[src/rtl/clock_enable_nco.sv]
// ---------------------------------------------------------------------------
// clock_enable_nco
//
// Multi-channel numerically-controlled clock-enable generator, clocked by
// the PLL output. Each channel owns a phase accumulator whose carry-out
// produces a one-cycle enable strobe (tick) and toggles a square output
// (clk_out). Average tick rate is f_clk * inc / 2^ACC_W, so rates such as
// VDP, sound and I2S can be set at runtime instead of being restricted to
// power-of-two divisions of the PLL clock.
//
// Generation runs only after the PLL lock input has been synchronised and
// has stayed high for LOCK_WAIT cycles. Whenever generation stops, all
// accumulators are held at zero, so every channel restarts phase-aligned.
//
// Increments are retuned without glitches: a written value waits in a
// per-channel pending register and is adopted on that channel's next
// carry. If the channel is idle (not running, or increment zero), the
// pending value is adopted on the cycle after the write.
//
// Ports
//   clock_in  in   1       PLL output clock, sole clock of the block
//   reset     in   1       synchronous active-high reset
//   locked    in   1       PLL lock, asynchronous to clock_in
//   cfg_wr    in   1       one-cycle increment write strobe
//   cfg_chan  in   CH_W    target channel of the write
//   cfg_inc   in   ACC_W   new increment value
//   cfg_err   out  1       one-cycle pulse: write to a nonexistent channel
//   run       out  1       high while generation is active
//   tick      out  NUM_CH  per-channel one-cycle enable strobe
//   clk_out   out  NUM_CH  per-channel square wave, toggles on each tick
// ---------------------------------------------------------------------------
module clock_enable_nco #(
  parameter int NUM_CH    = 3,
  parameter int ACC_W     = 24,
  parameter logic [NUM_CH*ACC_W-1:0] INC_INIT = {NUM_CH*ACC_W{1'b0}},
  parameter int LOCK_WAIT = 16,
  localparam int CH_W     = (NUM_CH > 1) ? $clog2(NUM_CH) : 1
) (
  input  logic              clock_in,
  input  logic              reset,
  input  logic              locked,
  input  logic              cfg_wr,
  input  logic [CH_W-1:0]   cfg_chan,
  input  logic [ACC_W-1:0]  cfg_inc,
  output logic              cfg_err,
  output logic              run,
  output logic [NUM_CH-1:0] tick,
  output logic [NUM_CH-1:0] clk_out
);

  localparam int CNT_W = (LOCK_WAIT > 1) ? $clog2(LOCK_WAIT) : 1;
  localparam logic [CNT_W-1:0] CNT_LAST = CNT_W'(LOCK_WAIT - 1);

  typedef enum logic [1:0] {
    WAIT_LOCK = 2'd0,
    SETTLE    = 2'd1,
    RUN       = 2'd2
  } state_t;

  state_t           state;
  state_t           state_nx;
  logic [CNT_W-1:0] cnt;
  logic [CNT_W-1:0] cnt_nx;
  logic             lock_meta;
  logic             lock_s;
  logic             go;
  logic             chan_ok;

  // Lock synchroniser: two flops bring the asynchronous PLL lock into the
  // clock_in domain.
  always_ff @(posedge clock_in) begin
    if (reset) begin
      lock_meta <= 1'b0;
      lock_s    <= 1'b0;
    end else begin
      lock_meta <= locked;
      lock_s    <= lock_meta;
    end
  end

  // Lock qualification FSM: state register.
  // run is registered from the next state so that it equals (state == RUN).
  always_ff @(posedge clock_in) begin
    if (reset) begin
      state <= WAIT_LOCK;
      cnt   <= '0;
      run   <= 1'b0;
    end else begin
      state <= state_nx;
      cnt   <= cnt_nx;
      run   <= (state_nx == RUN);
    end
  end

  // Lock qualification FSM: next state. Any drop of the synchronised lock
  // returns to WAIT_LOCK, and the full settle interval restarts on the next
  // rising lock.
  always_comb begin
    state_nx = state;
    cnt_nx   = cnt;
    case (state)
      WAIT_LOCK: begin
        if (lock_s) begin
          state_nx = SETTLE;
          cnt_nx   = '0;
        end
      end
      SETTLE: begin
        if (!lock_s) begin
          state_nx = WAIT_LOCK;
        end else if (cnt == CNT_LAST) begin
          state_nx = RUN;
        end else begin
          cnt_nx = cnt + 1'b1;
        end
      end
      RUN: begin
        if (!lock_s) begin
          state_nx = WAIT_LOCK;
        end
      end
      default: begin
        state_nx = WAIT_LOCK;
      end
    endcase
  end

  // Accumulators advance only on cycles where the FSM stays in RUN. On the
  // cycle RUN is being left, go is already low, so accumulators and
  // outputs clear on the same edge that drops run.
  assign go = (state == RUN) && lock_s;

  // Widened compare so the range check stays meaningful when NUM_CH is a
  // power of two.
  assign chan_ok = ({1'b0, cfg_chan} < (CH_W + 1)'(NUM_CH));

  always_ff @(posedge clock_in) begin
    if (reset) begin
      cfg_err <= 1'b0;
    end else begin
      cfg_err <= cfg_wr && !chan_ok;
    end
  end

  for (genvar c = 0; c < NUM_CH; c++) begin : g_ch
    logic [ACC_W-1:0] acc;
    logic [ACC_W-1:0] inc_act;
    logic [ACC_W-1:0] inc_pend;
    logic             pend_v;
    logic             tick_r;
    logic             clk_r;
    logic [ACC_W:0]   sum;
    logic             carry;
    logic             wr_hit;
    logic             xfer;

    assign sum    = {1'b0, acc} + {1'b0, inc_act};
    assign carry  = go && sum[ACC_W];
    assign wr_hit = cfg_wr && chan_ok && (cfg_chan == CH_W'(c));

    // Adopt the pending increment at the end of the period in flight
    // (carry), or at once when the channel is not producing periods.
    assign xfer = pend_v && (carry || !go || (inc_act == '0));

    always_ff @(posedge clock_in) begin
      if (reset) begin
        acc      <= '0;
        inc_act  <= INC_INIT[c*ACC_W +: ACC_W];
        inc_pend <= INC_INIT[c*ACC_W +: ACC_W];
        pend_v   <= 1'b0;
        tick_r   <= 1'b0;
        clk_r    <= 1'b0;
      end else begin
        if (go) begin
          acc    <= sum[ACC_W-1:0];
          tick_r <= carry;
          clk_r  <= clk_r ^ carry;
        end else begin
          acc    <= '0;
          tick_r <= 1'b0;
          clk_r  <= 1'b0;
        end

        if (xfer) begin
          inc_act <= inc_pend;
          pend_v  <= 1'b0;
        end

        // A write coincident with a transfer stays pending: the transfer
        // above already consumed the previous pending value.
        if (wr_hit) begin
          inc_pend <= cfg_inc;
          pend_v   <= 1'b1;
        end
      end
    end

    assign tick[c]    = tick_r;
    assign clk_out[c] = clk_r;
  end

endmodule

[config.mk]
export PLATFORM = ihp-sg13g2
export DESIGN_NAME = clock_enable_nco
export DESIGN_NICKNAME = d
export VERILOG_FILES = /design/src/rtl/clock_enable_nco.sv
export SDC_FILE = /design/constraint.sdc
export NUM_CORES = 1
export LEC_CHECK = 0
export BUFFER_PORTS_ARGS = -buffer_cell sg13g2_buf_2
export CORE_MARGIN = 22
export CORE_UTILIZATION = 40
export CTS_CLUSTER_DIAMETER = 50
export DETAILED_ROUTE_END_ITERATION = 16
export SETUP_SLACK_MARGIN = 0.05
export SKIP_CTS_REPAIR_TIMING = 1
export SLEW_MARGIN = 30
export SYNTH_ARGS = -nofsm -noshare
export SYNTH_HDL_FRONTEND = slang
export SYNTH_SLANG_ARGS = --single-unit
[constraint.sdc]
create_clock -name clock_in -period 5.6 [get_ports clock_in]
set_input_delay 0.56 -clock clock_in [delete_from_list [all_inputs] [get_ports clock_in]]
set_output_delay 0.56 -clock clock_in [all_outputs]
set_load 0.01 [all_outputs]
# --- Yosys cells after proc, flatten, opt, wreduce, memory -nomap -nowiden ---
# Cells that the tools add are included.
# W data, S select, Z words.
totals:
  regBits: 235
  inputBits: 30
  output_inout_bits: 8
  word_cells: 88
classes:
  addsub: 4
  n_lt_le_gt_ge: 1
  n_eq_ne: 9
  muxes: 15
  bitwise_logic: 4
  n_reduce_logical: 31
ops:
  columns: ["operator", "n"]
  rows:
  - ["$add A24 B24 Y25", 3]
  - ["$logic_not A24 Y1", 3]
  - ["$logic_and A1 B1 Y1", 12]
  - ["$mux W4", 3]
  - ["$mux W2", 4]
  - ["$pmux W4 S2", 1]
  - ["$reduce_bool A2 Y1", 4]
  - ["$eq A2 B2 Y1 const B", 3]
  - ["$logic_or A1 B1 Y1", 6]
  - ["$mux W1", 6]
  - ["$ne A2 B2 Y1 const B", 3]
  - ["$pmux W2 S3", 1]
  - ["$add A4 B1 Y4 const B", 1]
  - ["$eq A2 B1 Y1 const B", 2]
  - ["$eq A4 B4 Y1 const B", 1]
  - ["$logic_not A2 Y1", 2]
  - ["$reduce_and A4 Y1", 1]
  - ["$xor A1 B1 Y1", 3]
  - ["$logic_not A1 Y1", 2]
  - ["$lt A2 B2 Y1 const B", 1]
  - ["$reduce_or A2 Y1", 1]
  - ["$not A1 Y1", 1]

# --- Depth between registers and ports, before layout ---
# Gate-level depths: netlist of the first run.
logic_depth:
  word_depth: 8
  depth_mapped: 15
  mapped_depth_nobuf: 11

# --- Least setup slack after synthesis of the first run ---
# No wires, ideal clock.
synth_timing:
  kind: "flip-flop to flip-flop"
  from: "register g_ch[1].inc_act[0]"
  to: "register g_ch[1].inc_act[20]"
  setup_ns: 0.124
  t_arrival_ns: 1.964
  t_required_ns: 5.476
  slack_ns: 3.512
  path_stages_with_launch: 15
  n_path_buf: 3
  synth_period_minus_slack_ns: 2.088
  cell_sequence: "dfrbpq_1 > a22oi_1 > o21ai_1 > nand3_1 > a221oi_1 > a221oi_1 > o21ai_1 > buf_4 > o21ai_1 > o21ai_1 > o21ai_1 > buf_4 > buf_16 > mux2_1 > nor2b_1"
synth_via:
  elab_chain_cells: 5
  elab_cells_between_ends: 6
  cone_classes: "add/sub: 1; reduce/logical: 5"
synth_lines:
  columns: ["element", "line_no", "source"]
  rows:
  - ["from (decl)", "147", "logic [ACC_W-1:0] inc_act;"]
  - ["from (signal assigned)", "168", "inc_act <= INC_INIT[c*ACC_W +: ACC_W];"]
  - ["from (signal assigned)", "185", "inc_act <= inc_pend;"]
  - ["$add A24 B24 Y25", "157", "assign sum = {1'b0, acc} + {1'b0, inc_act};"]
  - ["$logic_and A1 B1 Y1", "158", "assign carry = go && sum[ACC_W];"]
  - ["$logic_or A1 B1 Y1", "163", "assign xfer = pend_v && (carry || !go || (inc_act == '0));"]
  - ["$logic_or A1 B1 Y1 (*)", "163", null]
  - ["$logic_and A1 B1 Y1 (*)", "163", null]
# Mark *: on every way between the ends. The rest lies on a longest branch, timed or not.
# A chain may end at the register's enable or synchronous reset.

# --- Worst setup path in the final report of the first run ---
layout_timing:
  from: "register g_ch[1].inc_act[0]"
  to: "register g_ch[1].inc_act[9]"
# The elaborated chain is that of the path after synthesis.

==> qor.yml, run 1 <==
worst_setup_path:
  cp_slowest_cell: "o21ai_1"
  r2r-start: "g_ch[1].inc_act[0]"
  critPathLaunch: "g_ch[1].inc_act[0]"
  r2r_cells: 13
  crit_chain: "a22oi_1 > o21ai_1 > nand3_1 > a221oi_1 > a221oi_1 > o21ai_1 > o21ai_1 > o21ai_1 > o21ai_1 > buf_1 > buf_1 > mux2_1 > nor2b_1"
  cp_data_arrival_time_ns: 3.10
  path_class: "reg -> reg"
  cp_max_fo: 8
  cp.required_ns: 5.78
  start_kind: "register"
  end_kind: "register"
  endpoint: "g_ch[1].inc_act[9]"
  worst_path_largest_cell_delay_ns: 0.37
  rrSetupSlack_ns: 2.68
  path_common_cell: "o21ai_1"
  worstReg2RegEnd: "g_ch[1].inc_act[9]"
route:
  ant_nets: 0
  num_vias: 9811
  drc_errors: 0
  viasPerCell: 5.478
  wire_per_inst_um: 21.88
  initialDrtViolationCount: 435
  first_pass_iters: 4
  wl_um: 39190
global_route:
  antenna_found_initial: 0
  grtUsageTotal: 0.06401
  grt_pass1_wl_um: 63200
  grt_overflow: 0
  grt_pass1_vias: 10034
  grt_max_degree: 9
floorplanning:
  pin_count: 38
  rows: 63
  fp.dieW_um: 286.0
  well_tap_count: 0
  die-area_mm2: 0.08182
  core_mm2: 0.05761
  fp.dieH_um: 286.0
  start_util: 0.4067
power_and_ir_drop:
  p_leak_nw: 2013
  p_per_area_mw_per_mm2: 156.8
  internal-power_w: 0.003639
  pwr-share-clk: 0.445
  ir_drop_mv: 6.861
  p_sw_frac: 0.1531
  pwr-share-comb: 0.021
  switchingPower_w: 0.0006582
  seqPwrFrac: 0.535
layout:
  layout_common_cells: "259 x nand2_1, 234 x dfrbpq_1, 234 x tiehi, 147 x nor2_1, 144 x a21oi_1"
  drive_above_1_share: 0.05918
  final_cells: 1791
  finalCoreUtilization: 0.4758
  area_growth_pct: 16.99
  antenna_cells: 0
  layout_commonest_cell: "nand2_1"
  nets: 1796
synth:
  yosysTopAreaCellShare: 0.4892
  postSynthAreaPerCell_um2: 15.65
  yosysTopAreaCell: "dfrbpq_1"
  synthDistinctLibCells: 31
  seq_area_frac_synth: 0.4892
  syn_inst: 1497
  ys_seq_elements: 234
  synth_area_leaders: "dfrbpq_1 49%, nand2_1 8.0%, xnor2_1 5.8%"
  synthesis.area_mm2: 0.02343
  ys.warnings.count: 1
status:
  outcome: "finished clean"
hold_path:
  min-delay-start: "lock_meta"
  min_path_type: "reg -> reg"
sta:
  finalHoldViolCount: 0
  relSlewSlack: 0.8230
  post-route-period-util: 0.5222
  setup_tns_ns: 0
  drv_fanout: 0
  slew_viol_final: 0
  tightest_slew_ns: 0.4438
  fin_crit_ns: 2.924
  rsz0062_at_grt: "false"
  setup_ws_ns: 2.676
  final-setup-viol-count: 0
  fmax_mhz: 341.9
  skew_ns: 0.01180
placement:
  routabilityCongestion: 0.4618
  post-place-ws_ns: 2.688
  dp_hpwl_um: 30620
  numPlacedInstances: 1716
  io_buffers: 37
cts:
  ctsHtreeMaxLevel: 3
  clk_transition_reported_paths_ns: 0.03
  cts_tree: "built"
  clock-sinks: 234
  clkLatencyLatePin_ns: 0.31
  cts_buffers: 48
  cts_buffer_depth: 3
  root_buffer: "buf_8"
run:
  drv_cap: 0
==> area by class of cell <==
cell class,count,area [um2]
tie,234,1698
multi-input combinational,1098,10740
sequential,234,11460
clock inverter,17,128.8
fill,3413,30200
inverter,44,239.5
timing repair buffer,106,836.4
clock buffer,58,2304
==> how the worst min path moves through the flow <==
stage	to	slack (ns)	depth (start not counted)
floorplan	lock_s	0.25	1
global placement	lock_s	0.25	1
detailed placement	lock_s	0.25	1
CTS	lock_s	0.24	1
global route	lock_s	0.27	1
finish	lock_s	0.26	1
==> kinds of logic (layout without fill, tap and decap cells) <==
kind of cell	after synthesis	after routing	synth area share
buffers and inverters	164	225	0.05203
other	1	234	0.0003097
XOR/XNOR	130	130	0.08053
AND/OR/NAND/NOR	639	639	0.2219
AO/OA/AOI/OAI	281	281	0.1188
flip-flops	234	234	0.4892
multiplexers	48	48	0.03717
==> worst max-delay path: cells and delay by family (launching register included) <==
| kind | cells | cell delay (ns) |
|---|---|---|
| AO/OA/AOI/OAI | 8 | 1.71 |
| flip-flops | 1 | 0.23 |
| multiplexers | 1 | 0.17 |
| buffers and inverters | 2 | 0.41 |
| AND/OR/NAND/NOR | 2 | 0.27 |
==> synth_stat cells, drive strengths merged <==
cell type and n:
tiehi 1, or2 28, dfrbpq 234, a221oi 24, or4 1, nand3 17, nand2b 11, nor2b 80
and3 7, and4 4, nand4 5, nand2 259, or3 4, xnor2 94, mux2 48, nor3 20
a21o 18, nor2 147, o21ai 73, a21oi 144, a22oi 22, inv 44, nor4 25, nand3b 3
buf 120, and2 28, xor2 36
==> power groups by stage <==
stage / logic [W] / registers (W) / clock network [W]
finish: 0.0000893 / 0.00230 / 0.00191
global route: 0.000101 / 0.00230 / 0.00200
CTS: 0.0000869 / 0.00230 / 0.00193
detailed placement: 0.0000865 / 0.00232 / 0
global placement: 0.0000857 / 0.00232 / 0
floorplan: 0.0000614 / 0.00231 / 0
==> flip-flops by register name, summed over array words and instances, names as in the netlist <==
name	flops
g_ch.acc	72
g_ch.inc_act	72
g_ch.inc_pend	72
cnt	4
g_ch.clk_r	3
g_ch.pend_v	3
g_ch.tick_r	3
cfg_err	1
lock_meta	1
lock_s	1
run	1
state	1
==> layer usage <==
layer   share of wire  GRT usage  vias to the layer above  routed length [um]
Metal1              -          -                     5471                   -
Metal2           0.56     0.1635                     4217               22050
Metal3           0.42    0.09932                      123               16550
Metal4          0.015          0                        0                 596
Metal5              0          0                        -                   0
==> through the flow <==
stage / hold slack, ns / total power (W) / instance area (um2)
5_1_grt: 0.2707 / 0.004396 / 27410
3_3_place_gp: 0.2516 / 0.002402 / 24980
2_1_floorplan: 0.2464 / 0.002373 / 25120
6_report: 0.2590 / 0.004299 / 27410
4_1_cts: 0.2410 / 0.004316 / 27410
3_5_place_dp: 0.2497 / 0.002403 / 24980
Power figures use the tool's default switching activity.
==> run 2, diff against run 1 <==
==> constraint.sdc (replaced) <==
create_clock -name clock_in -period 3.1 [get_ports clock_in]
set_input_delay 0.31 -clock clock_in [delete_from_list [all_inputs] [get_ports clock_in]]
set_output_delay 0.31 -clock clock_in [all_outputs]
set_load 0.01 [all_outputs]
==> run 2 against run 1 <==
Compared with the run above: routed wire length grew 0.40%; non-clock buffer count is 10 higher; clock skew is essentially flat; critical path type unchanged; die area unchanged.
==> qor.yml, run 2 (synthesis results as in run 1) <==
sta:
  setup_tns_ns: 0
  relSlewSlack: 0.8211
  slew_viol_final: 0
  post-route-period-util: 0.8666
  tightest_slew_ns: 0.4485
  fin_crit_ns: 2.687
  rsz0062_at_grt: "false"
  final-setup-viol-count: 0
  finalHoldViolCount: 0
  skew_ns: 0.01222
  fmax_mhz: 372.2
  drv_fanout: 0
power_and_ir_drop:
  seqPwrFrac: 0.540
  ir_drop_mv: 6.404
  internal-power_w: 0.006503
  p_per_area_mw_per_mm2: 280.2
  pwr-share-clk: 0.439
  p_leak_nw: 2008
  switchingPower_w: 0.001177
  p_sw_frac: 0.1532
  pwr-share-comb: 0.021
worst_setup_path:
  critPathLaunch: "g_ch[1].inc_act[0]"
  r2r-start: "g_ch[1].inc_act[0]"
  end_kind: "register"
  cp_max_fo: 8
  path_class: "reg -> reg"
  cp_data_arrival_time_ns: 2.86
  r2r_cells: 12
  start_kind: "register"
  endpoint: "g_ch[1].inc_act[10]"
  rrSetupSlack_ns: 0.41
  cp.required_ns: 3.27
  worstReg2RegEnd: "g_ch[1].inc_act[10]"
global_route:
  antenna_found_initial: 0
  grt_overflow: 0
  grt_pass1_wl_um: 64570
  grt_max_degree: 9
  grtUsageTotal: 0.06476
  grt_pass1_vias: 10338
hold_path:
  min_path_type: "in -> reg"
layout:
  layout_commonest_cell: "nand2_1"
  top_regs: "g_ch.acc: 72 flops, g_ch.inc_act: 72 flops, g_ch.inc_pend: 72 flops"
  finalCoreUtilization: 0.4759
  stdcell_area_mm2: 0.02742
  final_cells: 1801
  drive_above_1_share: 0.05830
  area_growth_pct: 17.00
  antenna_cells: 0
  layout_common_cells: "259 x nand2_1, 234 x dfrbpq_1, 234 x tiehi, 147 x nor2_1, 144 x a21oi_1"
  nets: 1806
cts:
  clkLatencyLatePin_ns: 0.30
  clk_transition_reported_paths_ns: 0.03
  root_buffer: "buf_8"
  cts_tree: "built"
  clock-sinks: 234
  cts_buffers: 48
  ctsHtreeMaxLevel: 3
  cts_buffer_depth: 3
placement:
  routabilityCongestion: 0.4621
  numPlacedInstances: 1726
  dpl-instance-area_mm2: 0.02505
  io_buffers: 37
  dp_hpwl_um: 30630
route:
  initialDrtViolationCount: 425
  drc_errors: 0
  viasPerCell: 5.465
  ant_nets: 0
  first_pass_iters: 4
  wire_per_inst_um: 21.85
  num_vias: 9843
  wl_um: 39350
floorplanning:
  core_mm2: 0.05761
  die-area_mm2: 0.08182
  start_util: 0.4067
  well_tap_count: 0
  fp.dieW_um: 286.0
  fp.dieH_um: 286.0
  rows: 63
  pin_count: 38
status:
  outcome: "finished clean"
run:
  drv_cap: 0
[run 2: power by group through the flow]
stage,clock (W),sequential [W],combinational (W)
2_1_floorplan,0,0.00418,0.000111
3_3_place_gp,0,0.00418,0.000156
3_5_place_dp,0,0.00418,0.000157
4_1_cts,0.00340,0.00415,0.000158
5_1_grt,0.00352,0.00415,0.000184
6_report,0.00337,0.00415,0.000161
[run 2: final cells by class]
cell class	count	area, um2
fillers	3406	30190
repair buffers	116	909.0
clock buffers	57	2237
flip-flops and latches	234	11460
multi-input cells	1098	10740
clock inverters	18	127.0
inverters	44	239.5
tie cells	234	1698
[run 2: worst min-delay path by stage]
stage,depth (start not counted),endpoint,start,slack (ns)
finish,2,lock_meta,locked,0.17
global route,2,lock_meta,locked,0.14
CTS,2,lock_meta,locked,0.15
detailed placement,1,lock_s,lock_meta,0.25
global placement,1,lock_s,lock_meta,0.25
floorplan,1,lock_s,lock_meta,0.25
[run 2: through the flow]
| step | power (W) | hold slack, ns | worst slack (ns) |
|---|---|---|---|
| 2_1_floorplan | 0.004287 | 0.2464 | 1.012 |
| 4_1_cts | 0.007710 | 0.1463 | 0.4346 |
| 5_1_grt | 0.007856 | 0.1445 | 0.1564 |
| 3_5_place_dp | 0.004342 | 0.2509 | 0.4605 |
| 3_3_place_gp | 0.004340 | 0.2484 | 0.5589 |
| 6_report | 0.007682 | 0.1731 | 0.4135 |
[run 2: layer usage]
layer	track usage	vias up	wire length [um]
Metal1	-	5481	-
Metal2	0.1643	4276	21990
Metal4	0.0003188	0	559
Metal3	0.1012	86	16810
Metal5	0	-	0
[run 2: critical path, stage by stage, from the launching register on]
cell and delay [ns]:
dfrbpq_1 0.23, a22oi_1 0.11, o21ai_1 0.15, nand3_1 0.19
a221oi_1 0.33, a221oi_1 0.18, o21ai_1 0.40, o21ai_1 0.16
o21ai_1 0.14, o21ai_1 0.16, buf_1 0.22, mux2_1 0.17
nor2b_1 0.10
==> run 3, diff against run 2 <==
--- a/config.mk
+++ b/config.mk
@@ -6,7 +6,7 @@
 export NUM_CORES = 1
 export LEC_CHECK = 0
 export BUFFER_PORTS_ARGS = -buffer_cell sg13g2_buf_2
-export CORE_MARGIN = 22
+export CORE_MARGIN = 25
 export CORE_UTILIZATION = 40
 export CTS_CLUSTER_DIAMETER = 50
 export DETAILED_ROUTE_END_ITERATION = 16
==> run 3 against run 2 <==
Compared with the run above: first-iteration DRC count rose by 8.2%; power up 7.2%; cell area up 1.6%; routed wire length is 1.9% higher; core utilization rose by 0.84 points; die area increased by 4.2%; largest power group unchanged; clock-buffer cell count rose by 9; sequential power is essentially flat; register-to-register slack improved by 0.06 ns; worst hold slack got worse by 0.017 ns; non-clock buffer count decreased by 8; setup slack better by 0.057 ns.
==> qor.yml, run 3 (synthesis results as in run 1) <==
floorplanning:
  die-area_mm2: 0.08529
  rows: 63
  pin_count: 38
  well_tap_count: 0
  fp.dieH_um: 292.0
  start_util: 0.4076
  fp.dieW_um: 292.0
  core_mm2: 0.05750
placement:
  numPlacedInstances: 1718
  io_buffers: 37
  routabilityCongestion: 0.4681
  dp_hpwl_um: 31060
route:
  metal2_length_um: 22380
  viasPerCell: 5.562
  num_vias: 10028
  metal3_length_um: 16850
  drc_errors: 0
  ant_nets: 0
  initialDrtViolationCount: 460
  wl_metal4_um: 867
  first_pass_iters: 4
  wl_um: 40090
  wire_per_inst_um: 22.24
worst_setup_path:
  crit_buf_inv: 1
  path_delay_family: "compound AO/OA/AOI/OAI gates"
  path_class: "reg -> reg"
  end_kind: "register"
  start_kind: "register"
  crit_chain: "a22oi_1 > o21ai_1 > a22oi_1 > a221oi_1 > o21ai_1 > o21ai_1 > nand2b_1 > a21o_1 > o21ai_1 > a21oi_1 > buf_4 > mux2_1"
  cp.required_ns: 3.30
  cp_data_arrival_time_ns: 2.83
  path_common_cell: "o21ai_1"
  cp_max_fo: 8
  worst_path_largest_cell_delay_ns: 0.40
  cp_slowest_cell: "a21oi_1"
sta:
  final-setup-viol-count: 0
  skew_ns: 0.006529
  fmax_mhz: 380.3
  rsz0062_at_grt: "false"
  fin_crit_ns: 2.630
  setup_tns_ns: 0
  slew_viol_final: 0
  tightest_slew_ns: 0.4564
  finalHoldViolCount: 0
  relSlewSlack: 0.8180
  drv_fanout: 0
  whs_ns: 0.1564
  post-route-period-util: 0.8483
cts:
  cts_buffers: 50
  cts_tree: "built"
  root_buffer: "buf_8"
  clock-sinks: 234
  clk_transition_reported_paths_ns: 0.03
  cts_buffer_depth: 3
  ctsHtreeMaxLevel: 3
  clkLatencyLatePin_ns: 0.31
layout:
  antenna_cells: 0
  layout_commonest_cell: "nand2_1"
  nets: 1800
  layout_common_cells: "259 x nand2_1, 234 x dfrbpq_1, 234 x tiehi, 147 x nor2_1, 144 x a21oi_1"
  final_cells: 1803
  fillers: 3330
  area_growth_pct: 18.83
  top_regs: "g_ch.acc: 72 flops, g_ch.inc_act: 72 flops, g_ch.inc_pend: 72 flops"
  drive_above_1_share: 0.06600
status:
  outcome: "finished clean"
power_and_ir_drop:
  ir_drop_mv: 12.13
  p_per_area_mw_per_mm2: 295.7
  p_leak_nw: 1998
global_route:
  grtUsageTotal: 0.06223
  antenna_found_initial: 0
  grt_max_degree: 9
  grt_pass1_wl_um: 64740
  grt_overflow: 0
  grt_pass1_vias: 10379
run:
  drv_cap: 0
hold_path:
  min_path_type: "in -> reg"
## run 3: worst reg2reg max path: cells and delay by family, from the launching register on
kind | cells | stage delay, ns
buffers and inverters | 1 | 0.26
AOI/OAI and AO/OA | 9 | 1.72
and+or+nand+nor | 1 | 0.11
muxes | 1 | 0.17
DFF | 1 | 0.24
## run 3: power breakdown
part           total (W)  switching, W  internal [W]
Combinational   0.000160      0.000110     0.0000497
Clock            0.00392       0.00115       0.00277
Sequential       0.00415     0.0000164       0.00414
## run 3: per-stage QoR
step / total power, W / utilization / area [um2] / setup WS [ns]
2_1_floorplan: 0.004287 / - / 25120 / 1.012
6_report: 0.008234 / 0.4843 / 27850 / 0.4703
3_5_place_dp: 0.004342 / 0.4351 / 25020 / 0.4756
3_3_place_gp: 0.004339 / 0.4351 / 25020 / 0.5654
5_1_grt: 0.008418 / 0.4843 / 27850 / 0.1713
4_1_cts: 0.008262 / 0.4843 / 27850 / 0.4369
## run 3: cell type report
cell class,count,area [um2],area share
Clock inverter,19,159.7,0.005734
Clock buffer,66,2667,0.09578
Inverter,44,239.5,0.008601
Multi-Input combinational cell,1098,10740,0.3858
Sequential cell,234,11460,0.4117
Tie cell,234,1698,0.06099
Timing Repair Buffer,108,874.5,0.03141
## run 3: worst paths after layout
path,start,to,slack (ns),depth (start not counted)
hold / removal,locked,lock_meta,0.16,2
hold reg to reg,lock_meta,lock_s,0.26,1
setup reg to reg,g_ch[2].inc_act[5],g_ch[2].inc_act[21],0.47,12
setup / recovery,g_ch[2].inc_act[5],g_ch[2].inc_act[21],0.47,12
## run 3: metal layers
layer   track usage  share of wire
Metal3      0.09503           0.42
Metal4    0.0006048          0.022
Metal5            0              0
Metal2       0.1600           0.56
